[src/rtl/uart_tx.sv]
// Serial UART transmitter: start bit, DATA_WIDTH data bits LSB first, optional parity, stop bit.
// Parity generation and the PARITY state are compiled in only when UART_TX_PARITY_EN is defined.
module uart_tx #(
  parameter int DATA_WIDTH = 8,
  parameter int PRESCALE_W = 6
) (
  input  logic                  CLK,
  input  logic                  RST,
  input  logic [DATA_WIDTH-1:0] P_DATA,
  input  logic                  Data_Valid,
  input  logic                  PAR_EN,
  input  logic                  PAR_TYP,
  input  logic [PRESCALE_W-1:0] Prescale,
  output logic                  TX_OUT,
  output logic                  Busy
);

  // state  | meaning
  // IDLE   | line high, waiting for Data_Valid
  // START  | start bit (low)
  // DATA   | data bits, LSB first
  // PARITY | parity bit (only with UART_TX_PARITY_EN)
  // STOP   | stop bit (high)
  typedef enum logic [2:0] {
    IDLE   = 3'd0,
    START  = 3'd1,
    DATA   = 3'd2,
`ifdef UART_TX_PARITY_EN
    PARITY = 3'd3,
`endif
    STOP   = 3'd4
  } state_t;

  localparam int IDX_W = (DATA_WIDTH > 1) ? $clog2(DATA_WIDTH) : 1;
  localparam logic [IDX_W-1:0] LAST_IDX = IDX_W'(DATA_WIDTH - 1);

  state_t                  r_state;
  logic [PRESCALE_W-1:0]   r_pre_cnt;
  logic [IDX_W-1:0]        r_bit_idx;
  logic [DATA_WIDTH-1:0]   r_data;
  logic [PRESCALE_W-1:0]   r_prescale;
  logic                    r_tx;
  logic                    r_busy;

  state_t                  w_state_nxt;
  logic [PRESCALE_W-1:0]   w_pre_cnt_nxt;
  logic [IDX_W-1:0]        w_bit_idx_nxt;
  logic                    w_tx_nxt;
  logic                    w_busy_nxt;
  logic                    w_accept;
  logic                    w_tc;
  logic [PRESCALE_W-1:0]   w_ps_eff;
  logic [PRESCALE_W-1:0]   w_ps_in_eff;
  logic [PRESCALE_W-1:0]   w_reload;

`ifdef UART_TX_PARITY_EN
  logic                    r_par_en;
  logic                    r_par_typ;
  logic                    w_parity;
  assign w_parity = (^r_data) ^ r_par_typ;
`else
  logic                    w_unused;
  assign w_unused = PAR_EN ^ PAR_TYP;
`endif

  // A prescale of zero would otherwise stall the bit timer, so it behaves as one.
  assign w_ps_eff    = (r_prescale == '0) ? PRESCALE_W'(1) : r_prescale;
  assign w_ps_in_eff = (Prescale == '0) ? PRESCALE_W'(1) : Prescale;
  assign w_reload    = w_ps_eff - PRESCALE_W'(1);
  assign w_tc        = (r_pre_cnt == '0);
  assign w_accept    = (r_state == IDLE) && Data_Valid;

  always_comb begin
    w_state_nxt   = r_state;
    w_pre_cnt_nxt = r_pre_cnt;
    w_bit_idx_nxt = r_bit_idx;
    case (r_state)
      IDLE: begin
        if (Data_Valid) begin
          w_state_nxt   = START;
          w_pre_cnt_nxt = w_ps_in_eff - PRESCALE_W'(1);
        end
      end
      START: begin
        if (w_tc) begin
          w_state_nxt   = DATA;
          w_bit_idx_nxt = '0;
          w_pre_cnt_nxt = w_reload;
        end else begin
          w_pre_cnt_nxt = r_pre_cnt - PRESCALE_W'(1);
        end
      end
      DATA: begin
        if (w_tc) begin
          w_pre_cnt_nxt = w_reload;
          if (r_bit_idx == LAST_IDX) begin
            w_bit_idx_nxt = '0;
`ifdef UART_TX_PARITY_EN
            w_state_nxt   = r_par_en ? PARITY : STOP;
`else
            w_state_nxt   = STOP;
`endif
          end else begin
            w_bit_idx_nxt = r_bit_idx + IDX_W'(1);
          end
        end else begin
          w_pre_cnt_nxt = r_pre_cnt - PRESCALE_W'(1);
        end
      end
`ifdef UART_TX_PARITY_EN
      PARITY: begin
        if (w_tc) begin
          w_state_nxt   = STOP;
          w_pre_cnt_nxt = w_reload;
        end else begin
          w_pre_cnt_nxt = r_pre_cnt - PRESCALE_W'(1);
        end
      end
`endif
      STOP: begin
        if (w_tc) begin
          w_state_nxt   = IDLE;
          w_pre_cnt_nxt = '0;
        end else begin
          w_pre_cnt_nxt = r_pre_cnt - PRESCALE_W'(1);
        end
      end
      default: begin
        w_state_nxt   = IDLE;
        w_pre_cnt_nxt = '0;
        w_bit_idx_nxt = '0;
      end
    endcase
  end

  // Outputs are decoded from the next state so the registered line leads by no extra cycle.
  always_comb begin
    w_tx_nxt   = 1'b1;
    w_busy_nxt = 1'b1;
    case (w_state_nxt)
      IDLE:   w_busy_nxt = 1'b0;
      START:  w_tx_nxt   = 1'b0;
      DATA:   w_tx_nxt   = r_data[w_bit_idx_nxt];
`ifdef UART_TX_PARITY_EN
      PARITY: w_tx_nxt   = w_parity;
`endif
      STOP:   w_tx_nxt   = 1'b1;
      default: begin
        w_tx_nxt   = 1'b1;
        w_busy_nxt = 1'b0;
      end
    endcase
  end

  always_ff @(posedge CLK or negedge RST) begin
    if (!RST) begin
      r_state    <= IDLE;
      r_pre_cnt  <= '0;
      r_bit_idx  <= '0;
      r_data     <= '0;
      r_prescale <= '0;
      r_tx       <= 1'b1;
      r_busy     <= 1'b0;
`ifdef UART_TX_PARITY_EN
      r_par_en   <= 1'b0;
      r_par_typ  <= 1'b0;
`endif
    end else begin
      r_state   <= w_state_nxt;
      r_pre_cnt <= w_pre_cnt_nxt;
      r_bit_idx <= w_bit_idx_nxt;
      r_tx      <= w_tx_nxt;
      r_busy    <= w_busy_nxt;
      if (w_accept) begin
        r_data     <= P_DATA;
        r_prescale <= Prescale;
`ifdef UART_TX_PARITY_EN
        r_par_en   <= PAR_EN;
        r_par_typ  <= PAR_TYP;
`endif
      end
    end
  end

  assign TX_OUT = r_tx;
  assign Busy   = r_busy;

endmodule
[config.mk]
export PLATFORM = ihp-sg13g2
export DESIGN_NAME = uart_tx
export DESIGN_NICKNAME = d
export VERILOG_FILES = /design/src/rtl/uart_tx.sv
export SDC_FILE = /design/constraint.sdc
export NUM_CORES = 1
export LEC_CHECK = 0
export BUFFER_PORTS_ARGS = -buffer_cell sg13g2_buf_2
export CAP_MARGIN = 25
export CORE_MARGIN = 20
export CORE_UTILIZATION = 47
export CTS_CLUSTER_SIZE = 8
export DETAILED_ROUTE_END_ITERATION = 12
export HOLD_SLACK_MARGIN = 0.15
export PLACE_DENSITY_LB_ADDON = 0.1
export SLEW_MARGIN = 20
export SYNTH_ARGS = -nofsm -noshare
export SYNTH_HDL_FRONTEND = slang
export SYNTH_SLANG_ARGS = --single-unit
[constraint.sdc]
create_clock -name CLK -period 1.8 [get_ports CLK]
set_input_delay 0 -clock CLK [delete_from_list [all_inputs] [get_ports CLK]]
set_output_delay 0 -clock CLK [all_outputs]
set_load 0.02 [all_outputs]
[ihp-sg13g2_excerpts/config.mk]
# Excerpt of ihp-sg13g2/config.mk
# A value set with ?= is a default, which the design's own settings replace.
export DONT_USE_CELLS += \
sg13g2_lgcp_1 \
sg13g2_sighold \
sg13g2_slgcp_1 \
sg13g2_dfrbp_2
export MIN_ROUTING_LAYER    ?= Metal2
export MAX_ROUTING_LAYER    ?= Metal5
[ihp-sg13g2_excerpts/tech.lef]
# Excerpt of ihp-sg13g2/lef/sg13g2_tech.lef
LAYER Metal1
  TYPE ROUTING ;
  DIRECTION HORIZONTAL ;
  PITCH 0.42 ;
  WIDTH 0.16 ;
END Metal1
LAYER Metal2
  TYPE ROUTING ;
  DIRECTION VERTICAL ;
  PITCH 0.48 ;
  WIDTH 0.20 ;
END Metal2
LAYER Metal3
  TYPE ROUTING ;
  DIRECTION HORIZONTAL ;
  PITCH 0.42 ;
  WIDTH 0.20 ;
END Metal3
LAYER Metal4
  TYPE ROUTING ;
  DIRECTION VERTICAL ;
  PITCH 0.48 ;
  WIDTH 0.20 ;
END Metal4
LAYER Metal5
  TYPE ROUTING ;
  DIRECTION HORIZONTAL ;
  PITCH 0.42 ;
  WIDTH 0.20 ;
END Metal5
# Excerpt of ihp-sg13g2/lef/sg13g2_stdcell.lef
SITE CoreSite
  CLASS CORE ;
  SIZE 0.48 BY 3.78 ;
END CoreSite
[ihp-sg13g2_excerpts/setRC.tcl]
# Excerpt of ihp-sg13g2/setRC.tcl
# Resistance in kohm and capacitance in pF, per um of wire. Final timing uses extracted values instead.
set_layer_rc -layer Metal2 -resistance 2.53519E-03 -capacitance 1.69121E-04
set_layer_rc -layer Metal3 -resistance 1.54329E-03 -capacitance 1.82832E-04
set_layer_rc -layer Metal4 -resistance 6.31424E-04 -capacitance 1.66454E-04
set_layer_rc -layer Metal5 -resistance 6.84051E-04 -capacitance 8.57431E-05
set_wire_rc -signal -resistance 2.07259E-03 -capacitance 1.73072E-04
set_wire_rc -clock -resistance 2.48603E-03 -capacitance 1.44812E-04
[ihp-sg13g2_excerpts/cells.lib]
/* Parts of the Liberty data used for synthesis and timing (excerpt, values as in the source). It
   holds, for a selection of cell families, the type with the most total area after synthesis of the
   first run. Some cells of the worst setup path after synthesis of the first run are included.
   Delay tables are given for some arcs of that path, cut to the rows and columns near its slews and
   loads. Where several tables fit an arc's edges, the slowest sets its delay; tables that set no
   delay on this path are left out. Further tables are examples, with their first few index points
   only. Everything else is left out. */
/* ihp-sg13g2/lib/sg13g2_stdcell_typ_1p20V_25C.lib */
library (sg13g2_stdcell_typ_1p20V_25C) {
  delay_model : table_lookup;
  capacitive_load_unit (1,pf);
  leakage_power_unit : "1pW";
  time_unit : "1ns";
  voltage_unit : "1V";
  nom_temperature : 25;
  nom_voltage : 1.2;
  operating_conditions (sg13g2_stdcell_typ_1p20V_25C) {
    process : 1;
    temperature : 25;
    voltage : 1.2;
  }
  lu_table_template (TIMING_DELAY_7x7ds1) {
    variable_1 : input_net_transition;
    variable_2 : total_output_net_capacitance;
  }
  power_lut_template (passive_POWER_7x1ds1) {
    variable_1 : input_transition_time;
  }
  cell (sg13g2_a21o_2) {
    area : 14.5152;
    pin (X) {
      direction : "output";
      function : "((A1*A2)+B1)";
      timing () {
        related_pin : "B1";
        timing_sense : positive_unate;
        timing_type : combinational;
        when : "(A1 * !A2)";
        cell_rise (TIMING_DELAY_7x7ds1) {
          index_1 ("0.0186, 0.0966");
          index_2 ("0.001, 0.0468");
          values ( \
            "0.0559497, 0.12724", \
            "0.0929691, 0.166065" \
          );
        }
      }
    }
    pin (A1) {
      direction : "input";
      capacitance : 0.00289873;
      rise_capacitance : 0.00286464;
      fall_capacitance : 0.00293283;
    }
    pin (A2) {
      direction : "input";
      capacitance : 0.00289238;
      rise_capacitance : 0.00291945;
      fall_capacitance : 0.00286531;
    }
    pin (B1) {
      direction : "input";
      capacitance : 0.00274853;
      rise_capacitance : 0.00279527;
      fall_capacitance : 0.00270179;
    }
  }
  cell (sg13g2_a21oi_1) {
    area : 9.072;
    cell_leakage_power : 114.477;
    pin (Y) {
      direction : "output";
      function : "!((A1*A2)+B1)";
    }
    pin (A1) {
      direction : "input";
      capacitance : 0.00301392;
      rise_capacitance : 0.00298592;
      fall_capacitance : 0.00304192;
    }
    pin (A2) {
      direction : "input";
      capacitance : 0.00304949;
      rise_capacitance : 0.00309582;
      fall_capacitance : 0.00300316;
    }
    pin (B1) {
      direction : "input";
      capacitance : 0.00287829;
      rise_capacitance : 0.0029488;
      fall_capacitance : 0.00280779;
    }
  }
  cell (sg13g2_and2_1) {
    area : 9.072;
    pin (X) {
      direction : "output";
      function : "(A*B)";
      timing () {
        related_pin : "A";
        timing_sense : positive_unate;
        timing_type : combinational;
        cell_rise (TIMING_DELAY_7x7ds1) {
          index_1 ("0.0966, 0.174, 0.3294");
          index_2 ("0.001, 0.0234");
          values ( \
            "0.0984872, 0.168245", \
            "0.119611, 0.190195", \
            "0.149466, 0.222967" \
          );
        }
      }
    }
    pin (A) {
      direction : "input";
      capacitance : 0.00254256;
      rise_capacitance : 0.00254437;
      fall_capacitance : 0.00254074;
    }
    pin (B) {
      direction : "input";
      capacitance : 0.00253612;
      rise_capacitance : 0.0025895;
      fall_capacitance : 0.00248274;
    }
  }
  cell (sg13g2_buf_8) {
    area : 23.5872;
    pin (X) {
      direction : "output";
      function : "A";
      timing () {
        related_pin : "A";
        timing_sense : positive_unate;
        timing_type : combinational;
        cell_rise (TIMING_DELAY_7x7ds1) {
          index_1 ("0.0186, 0.0966");
          index_2 ("0.001, 0.1872, 0.312");
          values ( \
            "0.0558704, 0.128711, 0.172578", \
            "0.0936785, 0.167695, 0.211413" \
          );
        }
      }
    }
    pin (A) {
      direction : "input";
      capacitance : 0.00856578;
      rise_capacitance : 0.00870885;
      fall_capacitance : 0.00842272;
    }
  }
  cell (sg13g2_dfrbpq_1) {
    area : 48.9888;
    cell_leakage_power : 510.516;
    pin (Q) {
      direction : "output";
      function : "IQ";
      timing () {
        related_pin : "CLK";
        timing_sense : non_unate;
        timing_type : rising_edge;
        cell_fall (TIMING_DELAY_7x7ds1) {
          index_1 ("0.0186, 0.0966, 0.174");
          index_2 ("0.001, 0.0234, 0.039");
          values ( \
            "0.154285, 0.209118, 0.243731", \
            "0.191894, 0.246853, 0.281603", \
            "0.217177, 0.272107, 0.306819" \
          );
        }
      }
    }
    pin (CLK) {
      direction : "input";
      capacitance : 0.00276968;
      rise_capacitance : 0.00296935;
      fall_capacitance : 0.00253673;
      internal_power () {
        rise_power (passive_POWER_7x1ds1) {
          index_1 ("0.0186, 0.0966");
          values ( \
            "0.0110468, 0.0106605" \
          );
        }
      }
    }
    pin (D) {
      direction : "input";
      capacitance : 0.00141962;
      rise_capacitance : 0.00140953;
      fall_capacitance : 0.00142972;
    }
    pin (RESET_B) {
      direction : "input";
      capacitance : 0.00508666;
      rise_capacitance : 0.00509659;
      fall_capacitance : 0.00507838;
    }
    ff (IQ,IQN) {
      clear : "RESET_B'";
      clocked_on : "CLK";
      next_state : "D";
    }
  }
  cell (sg13g2_mux2_1) {
    area : 18.144;
    cell_leakage_power : 246.339;
    pin (X) {
      direction : "output";
      function : "(!S*A0)+(S*A1)";
    }
    pin (A0) {
      direction : "input";
      capacitance : 0.00278055;
      rise_capacitance : 0.00282301;
      fall_capacitance : 0.00273808;
    }
    pin (A1) {
      direction : "input";
      capacitance : 0.00288461;
      rise_capacitance : 0.0029269;
      fall_capacitance : 0.00284232;
    }
    pin (S) {
      direction : "input";
      capacitance : 0.00505031;
      rise_capacitance : 0.00509659;
      fall_capacitance : 0.00500403;
    }
  }
  cell (sg13g2_nand4_1) {
    area : 10.8864;
    cell_leakage_power : 91.5718;
    pin (Y) {
      direction : "output";
      function : "!(A*B*C*D)";
      timing () {
        related_pin : "D";
        timing_sense : negative_unate;
        timing_type : combinational;
        cell_fall (TIMING_DELAY_7x7ds1) {
          index_1 ("0.0186, 0.0966");
          index_2 ("0.001, 0.0234, 0.039");
          values ( \
            "0.0829563, 0.26089, 0.383439", \
            "0.108794, 0.289985, 0.412895" \
          );
        }
      }
    }
    pin (A) {
      direction : "input";
      capacitance : 0.00287103;
      rise_capacitance : 0.00290247;
      fall_capacitance : 0.00283958;
    }
    pin (B) {
      direction : "input";
      capacitance : 0.00301034;
      rise_capacitance : 0.00310698;
      fall_capacitance : 0.00291369;
    }
    pin (C) {
      direction : "input";
      capacitance : 0.00302907;
      rise_capacitance : 0.00313842;
      fall_capacitance : 0.00291972;
    }
    pin (D) {
      direction : "input";
      capacitance : 0.00299934;
      rise_capacitance : 0.00312127;
      fall_capacitance : 0.00287742;
    }
  }
  cell (sg13g2_o21ai_1) {
    area : 9.072;
    cell_leakage_power : 126.64;
    pin (Y) {
      direction : "output";
      function : "!((A1+A2)*B1)";
    }
    pin (A1) {
      direction : "input";
      capacitance : 0.00337155;
      rise_capacitance : 0.00346418;
      fall_capacitance : 0.00327892;
    }
    pin (A2) {
      direction : "input";
      capacitance : 0.0033406;
      rise_capacitance : 0.00352754;
      fall_capacitance : 0.00315366;
    }
    pin (B1) {
      direction : "input";
      capacitance : 0.00320963;
      rise_capacitance : 0.00329962;
      fall_capacitance : 0.00311964;
    }
  }
}
Cells and area after synthesis of the first run, for the excerpt's cell types
{ "synth_cell_usage": {"columns": ["lib_cell", "count", "total_area_um2"], "rows": [
  ["dfrbpq_1", 28, 1371.7],
  ["mux2_1", 14, 254.0],
  ["nand4_1", 13, 141.5],
  ["a21oi_1", 15, 136.1],
  ["o21ai_1", 15, 136.1],
  ["buf_8", 4, 94.3],
  ["and2_1", 8, 72.6],
  ["a21o_2", 1, 14.5],
  ["types not in the excerpt (23)", 102, 961.2],
  ["all cells", 200, 3182.0]
]} }

Slew, load and delay along the worst setup path after synthesis of the first run
Ideal clock, no wire load.
{ "synth_launch": {"kind": "reg-to-reg", "launch_clk_at_ns": 0.0000} }
{ "synth_arcs": {"columns": ["lib_cell", "arc", "edge_in_out", "in_slew_ns", "fanout", "output_load_pF", "cell_delay_ns"], "rows": [
  ["dfrbpq_1", "CLK to Q", "rise to fall", 0.0000, 5, 0.0206, 0.1932],
  ["nor4_2", "A to Y", "fall to rise", 0.0706, 10, 0.0292, 0.2974],
  ["and2_1", "A to X", "rise to rise", 0.3017, 2, 0.0118, 0.1795],
  ["buf_8", "A to X", "rise to rise", 0.0678, 10, 0.0305, 0.0914],
  ["a21o_2", "B1 to X", "rise to rise", 0.0307, 4, 0.0125, 0.0797],
  ["nand4_1", "D to Y", "rise to fall", 0.0435, 1, 0.0029, 0.1062],
  ["nand4_1", "D to Y", "fall to rise", 0.0775, 1, 0.0031, 0.0664],
  ["nand4_1", "D to Y", "rise to fall", 0.0481, 1, 0.0028, 0.1068],
  ["a21o_1", "A2 to X", "fall to fall", 0.0730, 1, 0.0014, 0.1236]
]} }
{ "synth_path_end": {"arrival_ns": 1.2441, "required_ns": 1.6810, "path_slack_ns": 0.4369} }

==> results.toml, run 1 <==
[status]
status = "completed"

[worst_setup_path]
endpoint_kind = "register"
r2r_slack_ns = 0.17
reg2regPathDepth = 7
cp-start-kind = "register"
path_common_cell = "nand4_1"
path_cells = "nor4_2 > and2_1 > nand4_1 > nand4_1 > nand4_1 > nand4_1 > a21o_1"
r2r_start = "r_pre_cnt[1]"
worstPathMaxFanout = 7
worstPathRequired_ns = 1.88
cp_slowest_cell = "nand4_1"
worstReg2RegEnd = "TX_OUT"
crit_arrival_ns = 1.71
cpPeakStageDelay_ns = 0.29
path_class = "register to register"

[sta]
finClkSkew_ns = 0.00601
setup_ws_ns = 0.170
hold_viol = 0
tightest_slew_ns = 0.390
report.final.slew_viol_count = 0
fmax_mhz = 613
final.period_utilization_pct = 90.6
rsz0062_at_grt = "no"
drv_fanout = 0
setup_viol = 0
slew_headroom_pct = 84.4
period_needed_ns = 1.63
setup_tns_ns = 0

[placed_design]
portBuffers = 18
preCtsSetupSlack_ns = 0.220
dpl.hpwl_um = 4650
routabilityCongestion = 0.491
dpl.cell_count = 226

[floorplan]
n_tap_cell = 0
die_w_um = 122
die_y_um = 122
core_um2 = 6520
ios = 21
start_util_pct = 48.8
die-area_um2 = 15000
fp-row-count = 21

[global_route]
use_metal2_pct = 14.6
grt.busiest_layer = "Metal2"
grt_max_degree = 9
grtUsagemetal4_pct = 0.260
grt_pass1_wl_um = 9860
grt_antenna_before_repair = 0
grt_overflow_total = 0
use_metal3_pct = 9.53
grt.total_usage_pct = 5.94
grt_pass1_vias = 1647

[route]
wl_um = 5860
drtIter0Drc = 71
dr_total_vias = 1565
wl_per_cell_um = 23.7
final_antenna_net_count = 0
first_pass_iters = 4
post-route-drc-count = 0
vias_per_cell = 6.34

[synthesis]
syn_avg_cell_area_um2 = 15.9
synthCells = 200
yosys-top-cells-count = "28 x dfrbpq_1, 15 x a21oi_1, 15 x inv_1, 15 x o21ai_1, 14 x mux2_1"
synth_seq_cells = 28
synth_top_area_share_pct = 43.1
synth_nets = 219
yosysWarnings = 1
ys_seq_area_share_pct = 43.1
synth_most_common_cell = "dfrbpq_1"
ys.flop_type = "dfrbpq_1"
yosys-top-cells-area = "dfrbpq_1 43%, mux2_1 8.0%, nand4_1 4.4%, a21oi_1 4.3%, o21ai_1 4.3%"
yosysTopAreaCell = "dfrbpq_1"
netlist_area_um2 = 3180
ys_types = 31

[finish]
final.fill_count = 379
multiInputGateArea_um2 = 1600
antenna-diode-count = 0
finalNonFillerCells = 247
nets = 268
drive_gt1_share_pct = 12.1
regArea_um2 = 1370
area_growth_pct = 15.1
final_core_util_pct = 56.2

[clocking]
tritoncts = "built"
h-tree-depth = 2
postCtsSetupBuffers = 0
clock_sinks = 28
max-clock-path-buffers = 2
root_buffer = "buf_4"
cts.reportedPaths.clkPinSlew_ns = 0.05
insertion_delay_ns = 0.20
cts_buffers = 5

[power_and_ir_drop]
p_per_area_nw_per_um2 = 627
vdd_ir_drop_max_v = 0.0102
leakage_nw = 195

[hold_path]
hold_end = "r_pre_cnt[5]"
min_from = "r_pre_cnt[5]"
hold_path_class = "register to register"
worstHoldPathCells = 2

[run]
max-cap-violations = 0
[cell type report]
cell class                 count  share of cell area (%)
inverter                      15                    2.23
multi-input combinational    150                    43.8
sequential                    28                    37.4
timing repair buffer          49                    14.6
clock buffer                   5                    1.98
[cells by family after synthesis]
kind of cell              synth area share (%)
DFF                                       43.1
xor gates and xnor gates                  2.28
muxes                                     7.98
and+or+nand+nor                           24.5
AOI/OAI and AO/OA                         15.6
buffers and inverters                     6.50
[layer usage]
metal,up-vias,share of wire (%),wire (µm)
Metal4,0,2.4,138
Metal5,-,0,0
Metal3,26,44,2600
Metal2,706,53,3130
Metal1,833,-,-
[how the worst max path moves through the flow]
stage	start	end	slack [ns]	cells past startpoint
finish	r_pre_cnt[1]	TX_OUT	0.17	7
global route	r_pre_cnt[1]	TX_OUT	0.06	7
floorplan	r_pre_cnt[1]	TX_OUT	0.44	8
global placement	r_pre_cnt[1]	TX_OUT	0.27	8
CTS	r_pre_cnt[1]	TX_OUT	0.19	7
detailed placement	r_pre_cnt[1]	TX_OUT	0.22	7
[power by group]
| group | internal, W | switching [W] |
|---|---|---|
| Combinational | 0.000368 | 0.000375 |
| Sequential | 0.00118 | 0.000141 |
| Clock | 0.000103 | 0.000125 |
[sequential cells by signal, summed over array words and instances, names as in the netlist]
name	cells
r_bit_idx	3
r_data	8
Busy	1
r_prescale	6
TX_OUT	1
r_state	3
r_pre_cnt	6
[layout by cell type (no fill, tap or decap)]
cell and n:
o21ai_1 15, nor2b_1 11, xor2_1 1, nand3_1 5, nor4_1 1, nand4_1 13, a221oi_1 1, mux2_1 14
nor3_1 7, or3_1 2, nand2_2 1, a22oi_1 11, nand3b_1 4, nor4_2 1, xnor2_1 4, nand2_1 11
and2_2 1, inv_1 15, dfrbpq_1 28, dlygate4sd3_1 16, nor2_1 8, buf_2 18, buf_4 5, a21o_2 1
and3_2 1, and2_1 8, buf_1 15, nor2_2 2, a21o_1 6, nand2b_1 6, a21oi_1 15
[what timing repair did]
item / CTS / global route
gates resized for setup: 0 / 0
endpoints found under the setup margin: 0 / 0
hold endpoints to repair: 24 / 0
hold buffers: 16 / 0
[per-stage QoR]
stage	hold WS (ns)	power (W)	area, µm²
2_1_floorplan	0.0970	0.00188	3180
3_3_place_gp	0.192	0.00202	3330
3_5_place_dp	0.194	0.00205	3330
4_1_cts	0.319	0.00230	3660
5_1_grt	0.338	0.00244	3660
6_report	0.317	0.00230	3660
[critical path: cells and delay by family (launching register included)]
| family | cells | cell delay [ns] |
|---|---|---|
| compound gates | 1 | 0.11 |
| flops | 1 | 0.23 |
| simple gates | 6 | 1.16 |
(Power assumes the default switching activity.)
==> run 2: changes to the inputs <==
Settings changed: PLACE_DENSITY set to 0.67, PLACE_DENSITY_LB_ADDON 0.1 to unset.
==> results.toml, run 2 (synthesized netlist as in run 1, its figures left out) <==
[sta]
rsz0062_at_grt = "no"
report.final.slew_viol_count = 0
drv_fanout = 0
hold_viol = 0
fmax_mhz = 618
final.period_utilization_pct = 89.9
finClkSkew_ns = 0.00603
holdWs_ns = 0.322
setup_tns_ns = 0
setup_viol = 0
tightest_slew_ns = 0.337
slew_headroom_pct = 86.6
period_needed_ns = 1.62

[floorplan]
start_util_pct = 48.8
fp-row-count = 21
die_y_um = 122
die-area_um2 = 15000
core_um2 = 6520
die_w_um = 122
n_tap_cell = 0
ios = 21

[clocking]
postCtsSetupBuffers = 0
root_buffer = "buf_4"
tritoncts = "built"
h-tree-depth = 2
insertion_delay_ns = 0.20
cts.reportedPaths.clkPinSlew_ns = 0.05
clock_sinks = 28
ctsHoldBuffers = 17
cts_resized = 0
cts_buffers = 5
max-clock-path-buffers = 2

[run]
max-cap-violations = 0

[finish]
largest_register_ffs = 8
area_growth_pct = 15.7
drive_gt1_share_pct = 12.5
nets = 269
reg_top3 = "r_data (8), r_pre_cnt (6), r_prescale (6)"
top_register = "r_data"
most-common-layout-cells = "28 x dfrbpq_1, 19 x buf_2, 17 x dlygate4sd3_1"
layout_commonest_cell = "dfrbpq_1"
final.fill_count = 359
antenna-diode-count = 0

[power_and_ir_drop]
power.share.combinational_pct = 32.5
p_switching_w = 0.000631
p_per_area_nw_per_um2 = 624
leakage_nw = 198
power.share.sequential_pct = 57.4
intPower_w = 0.00167
power_frac_clock_pct = 10.0
vdd_ir_drop_max_v = 0.00517
netSwitchingFraction_pct = 27.5

[worst_setup_path]
worstPathRequired_ns = 1.89
cp-start-kind = "register"
reg2regPathDepth = 7
crit_arrival_ns = 1.71
worstPathMaxFanout = 8
endpoint_kind = "register"
path_class = "register to register"

[global_route]
grt_pass1_vias = 1606
grt_antenna_before_repair = 0
grt_max_degree = 9
grt_overflow_total = 0
grt.total_usage_pct = 5.42
grt_pass1_wl_um = 9020

[hold_path]
worstHoldPathCells = 2
hold_path_class = "register to register"

[route]
wl_metal4_um = 94
wl_um = 5450
drtIter0Drc = 105
first_pass_iters = 4
wl_per_cell_um = 22.0
post-route-drc-count = 0
dr_wl_metal3_um = 2490
vias_per_cell = 6.19
dr_total_vias = 1535
final_antenna_net_count = 0
wirelength_metal2_um = 2870

[placed_design]
dpl.hpwl_um = 4020
portBuffers = 18
routabilityCongestion = 0.489

[status]
status = "completed"
-- run 2: cell count changes in the layout (fill, tap and decap cells not counted) --
cell	change
buf_1	-1
buf_2	+1
dlygate4sd3_1	+1
-- run 2: stage by stage --
stage	instances	power [W]	area [µm²]	worst slack, ns	util (%)
after floorplan	200	0.00188	3180	0.437	-
after global placement	226	0.00203	3330	0.234	51.1
after detailed placement	226	0.00204	3330	0.184	51.1
after CTS	248	0.00230	3680	0.172	56.5
after global routing	248	0.00244	3680	0.0348	56.5
final	248	0.00230	3680	0.181	56.5
-- run 2: power by group through the flow --
stage / clock [W] / combinational, W / sequential [W]
3_3_place_gp: 0 / 0.000702 / 0.00133
3_5_place_dp: 0 / 0.000701 / 0.00134
4_1_cts: 0.000235 / 0.000743 / 0.00132
5_1_grt: 0.000257 / 0.000838 / 0.00134
2_1_floorplan: 0 / 0.000591 / 0.00129
6_report: 0.000230 / 0.000748 / 0.00132
-- run 2: final timing paths --
path                               from            end  slack [ns]
min in group asynchronous           RST  r_prescale[3]        0.40
min                        r_pre_cnt[5]   r_pre_cnt[5]        0.32
min reg2reg                r_pre_cnt[5]   r_pre_cnt[5]        0.32
max in group asynchronous           RST      r_data[1]        0.96
max reg2reg                r_pre_cnt[0]         TX_OUT        0.18
max                        r_pre_cnt[0]         TX_OUT        0.18
-- run 2: critical path: stages (launching register included) --
cell,delay [ns]
dfrbpq_1,0.23
nor4_2,0.33
and2_1,0.24
nand4_1,0.27
nand4_1,0.10
nand4_1,0.13
nand4_1,0.09
a21o_1,0.11
-- run 2: area by class of cell --
type | instances | area [µm²] | area share (%)
inverters | 15 | 81.6 | 2.22
flip-flops and latches | 28 | 1370 | 37.3
repair buffers | 50 | 552 | 15.0
multi-input cells | 150 | 1600 | 43.6
clock buffers | 5 | 72.6 | 1.97
-- run 2: routing by layer --
| metal | up-vias | GRT usage [%] | part of all wire (%) |
|---|---|---|---|
| Metal1 | 831 | - | - |
| Metal2 | 678 | 13.0 | 53 |
| Metal3 | 26 | 9.16 | 46 |
| Metal4 | 0 | 0 | 1.7 |
| Metal5 | - | 0 | 0 |
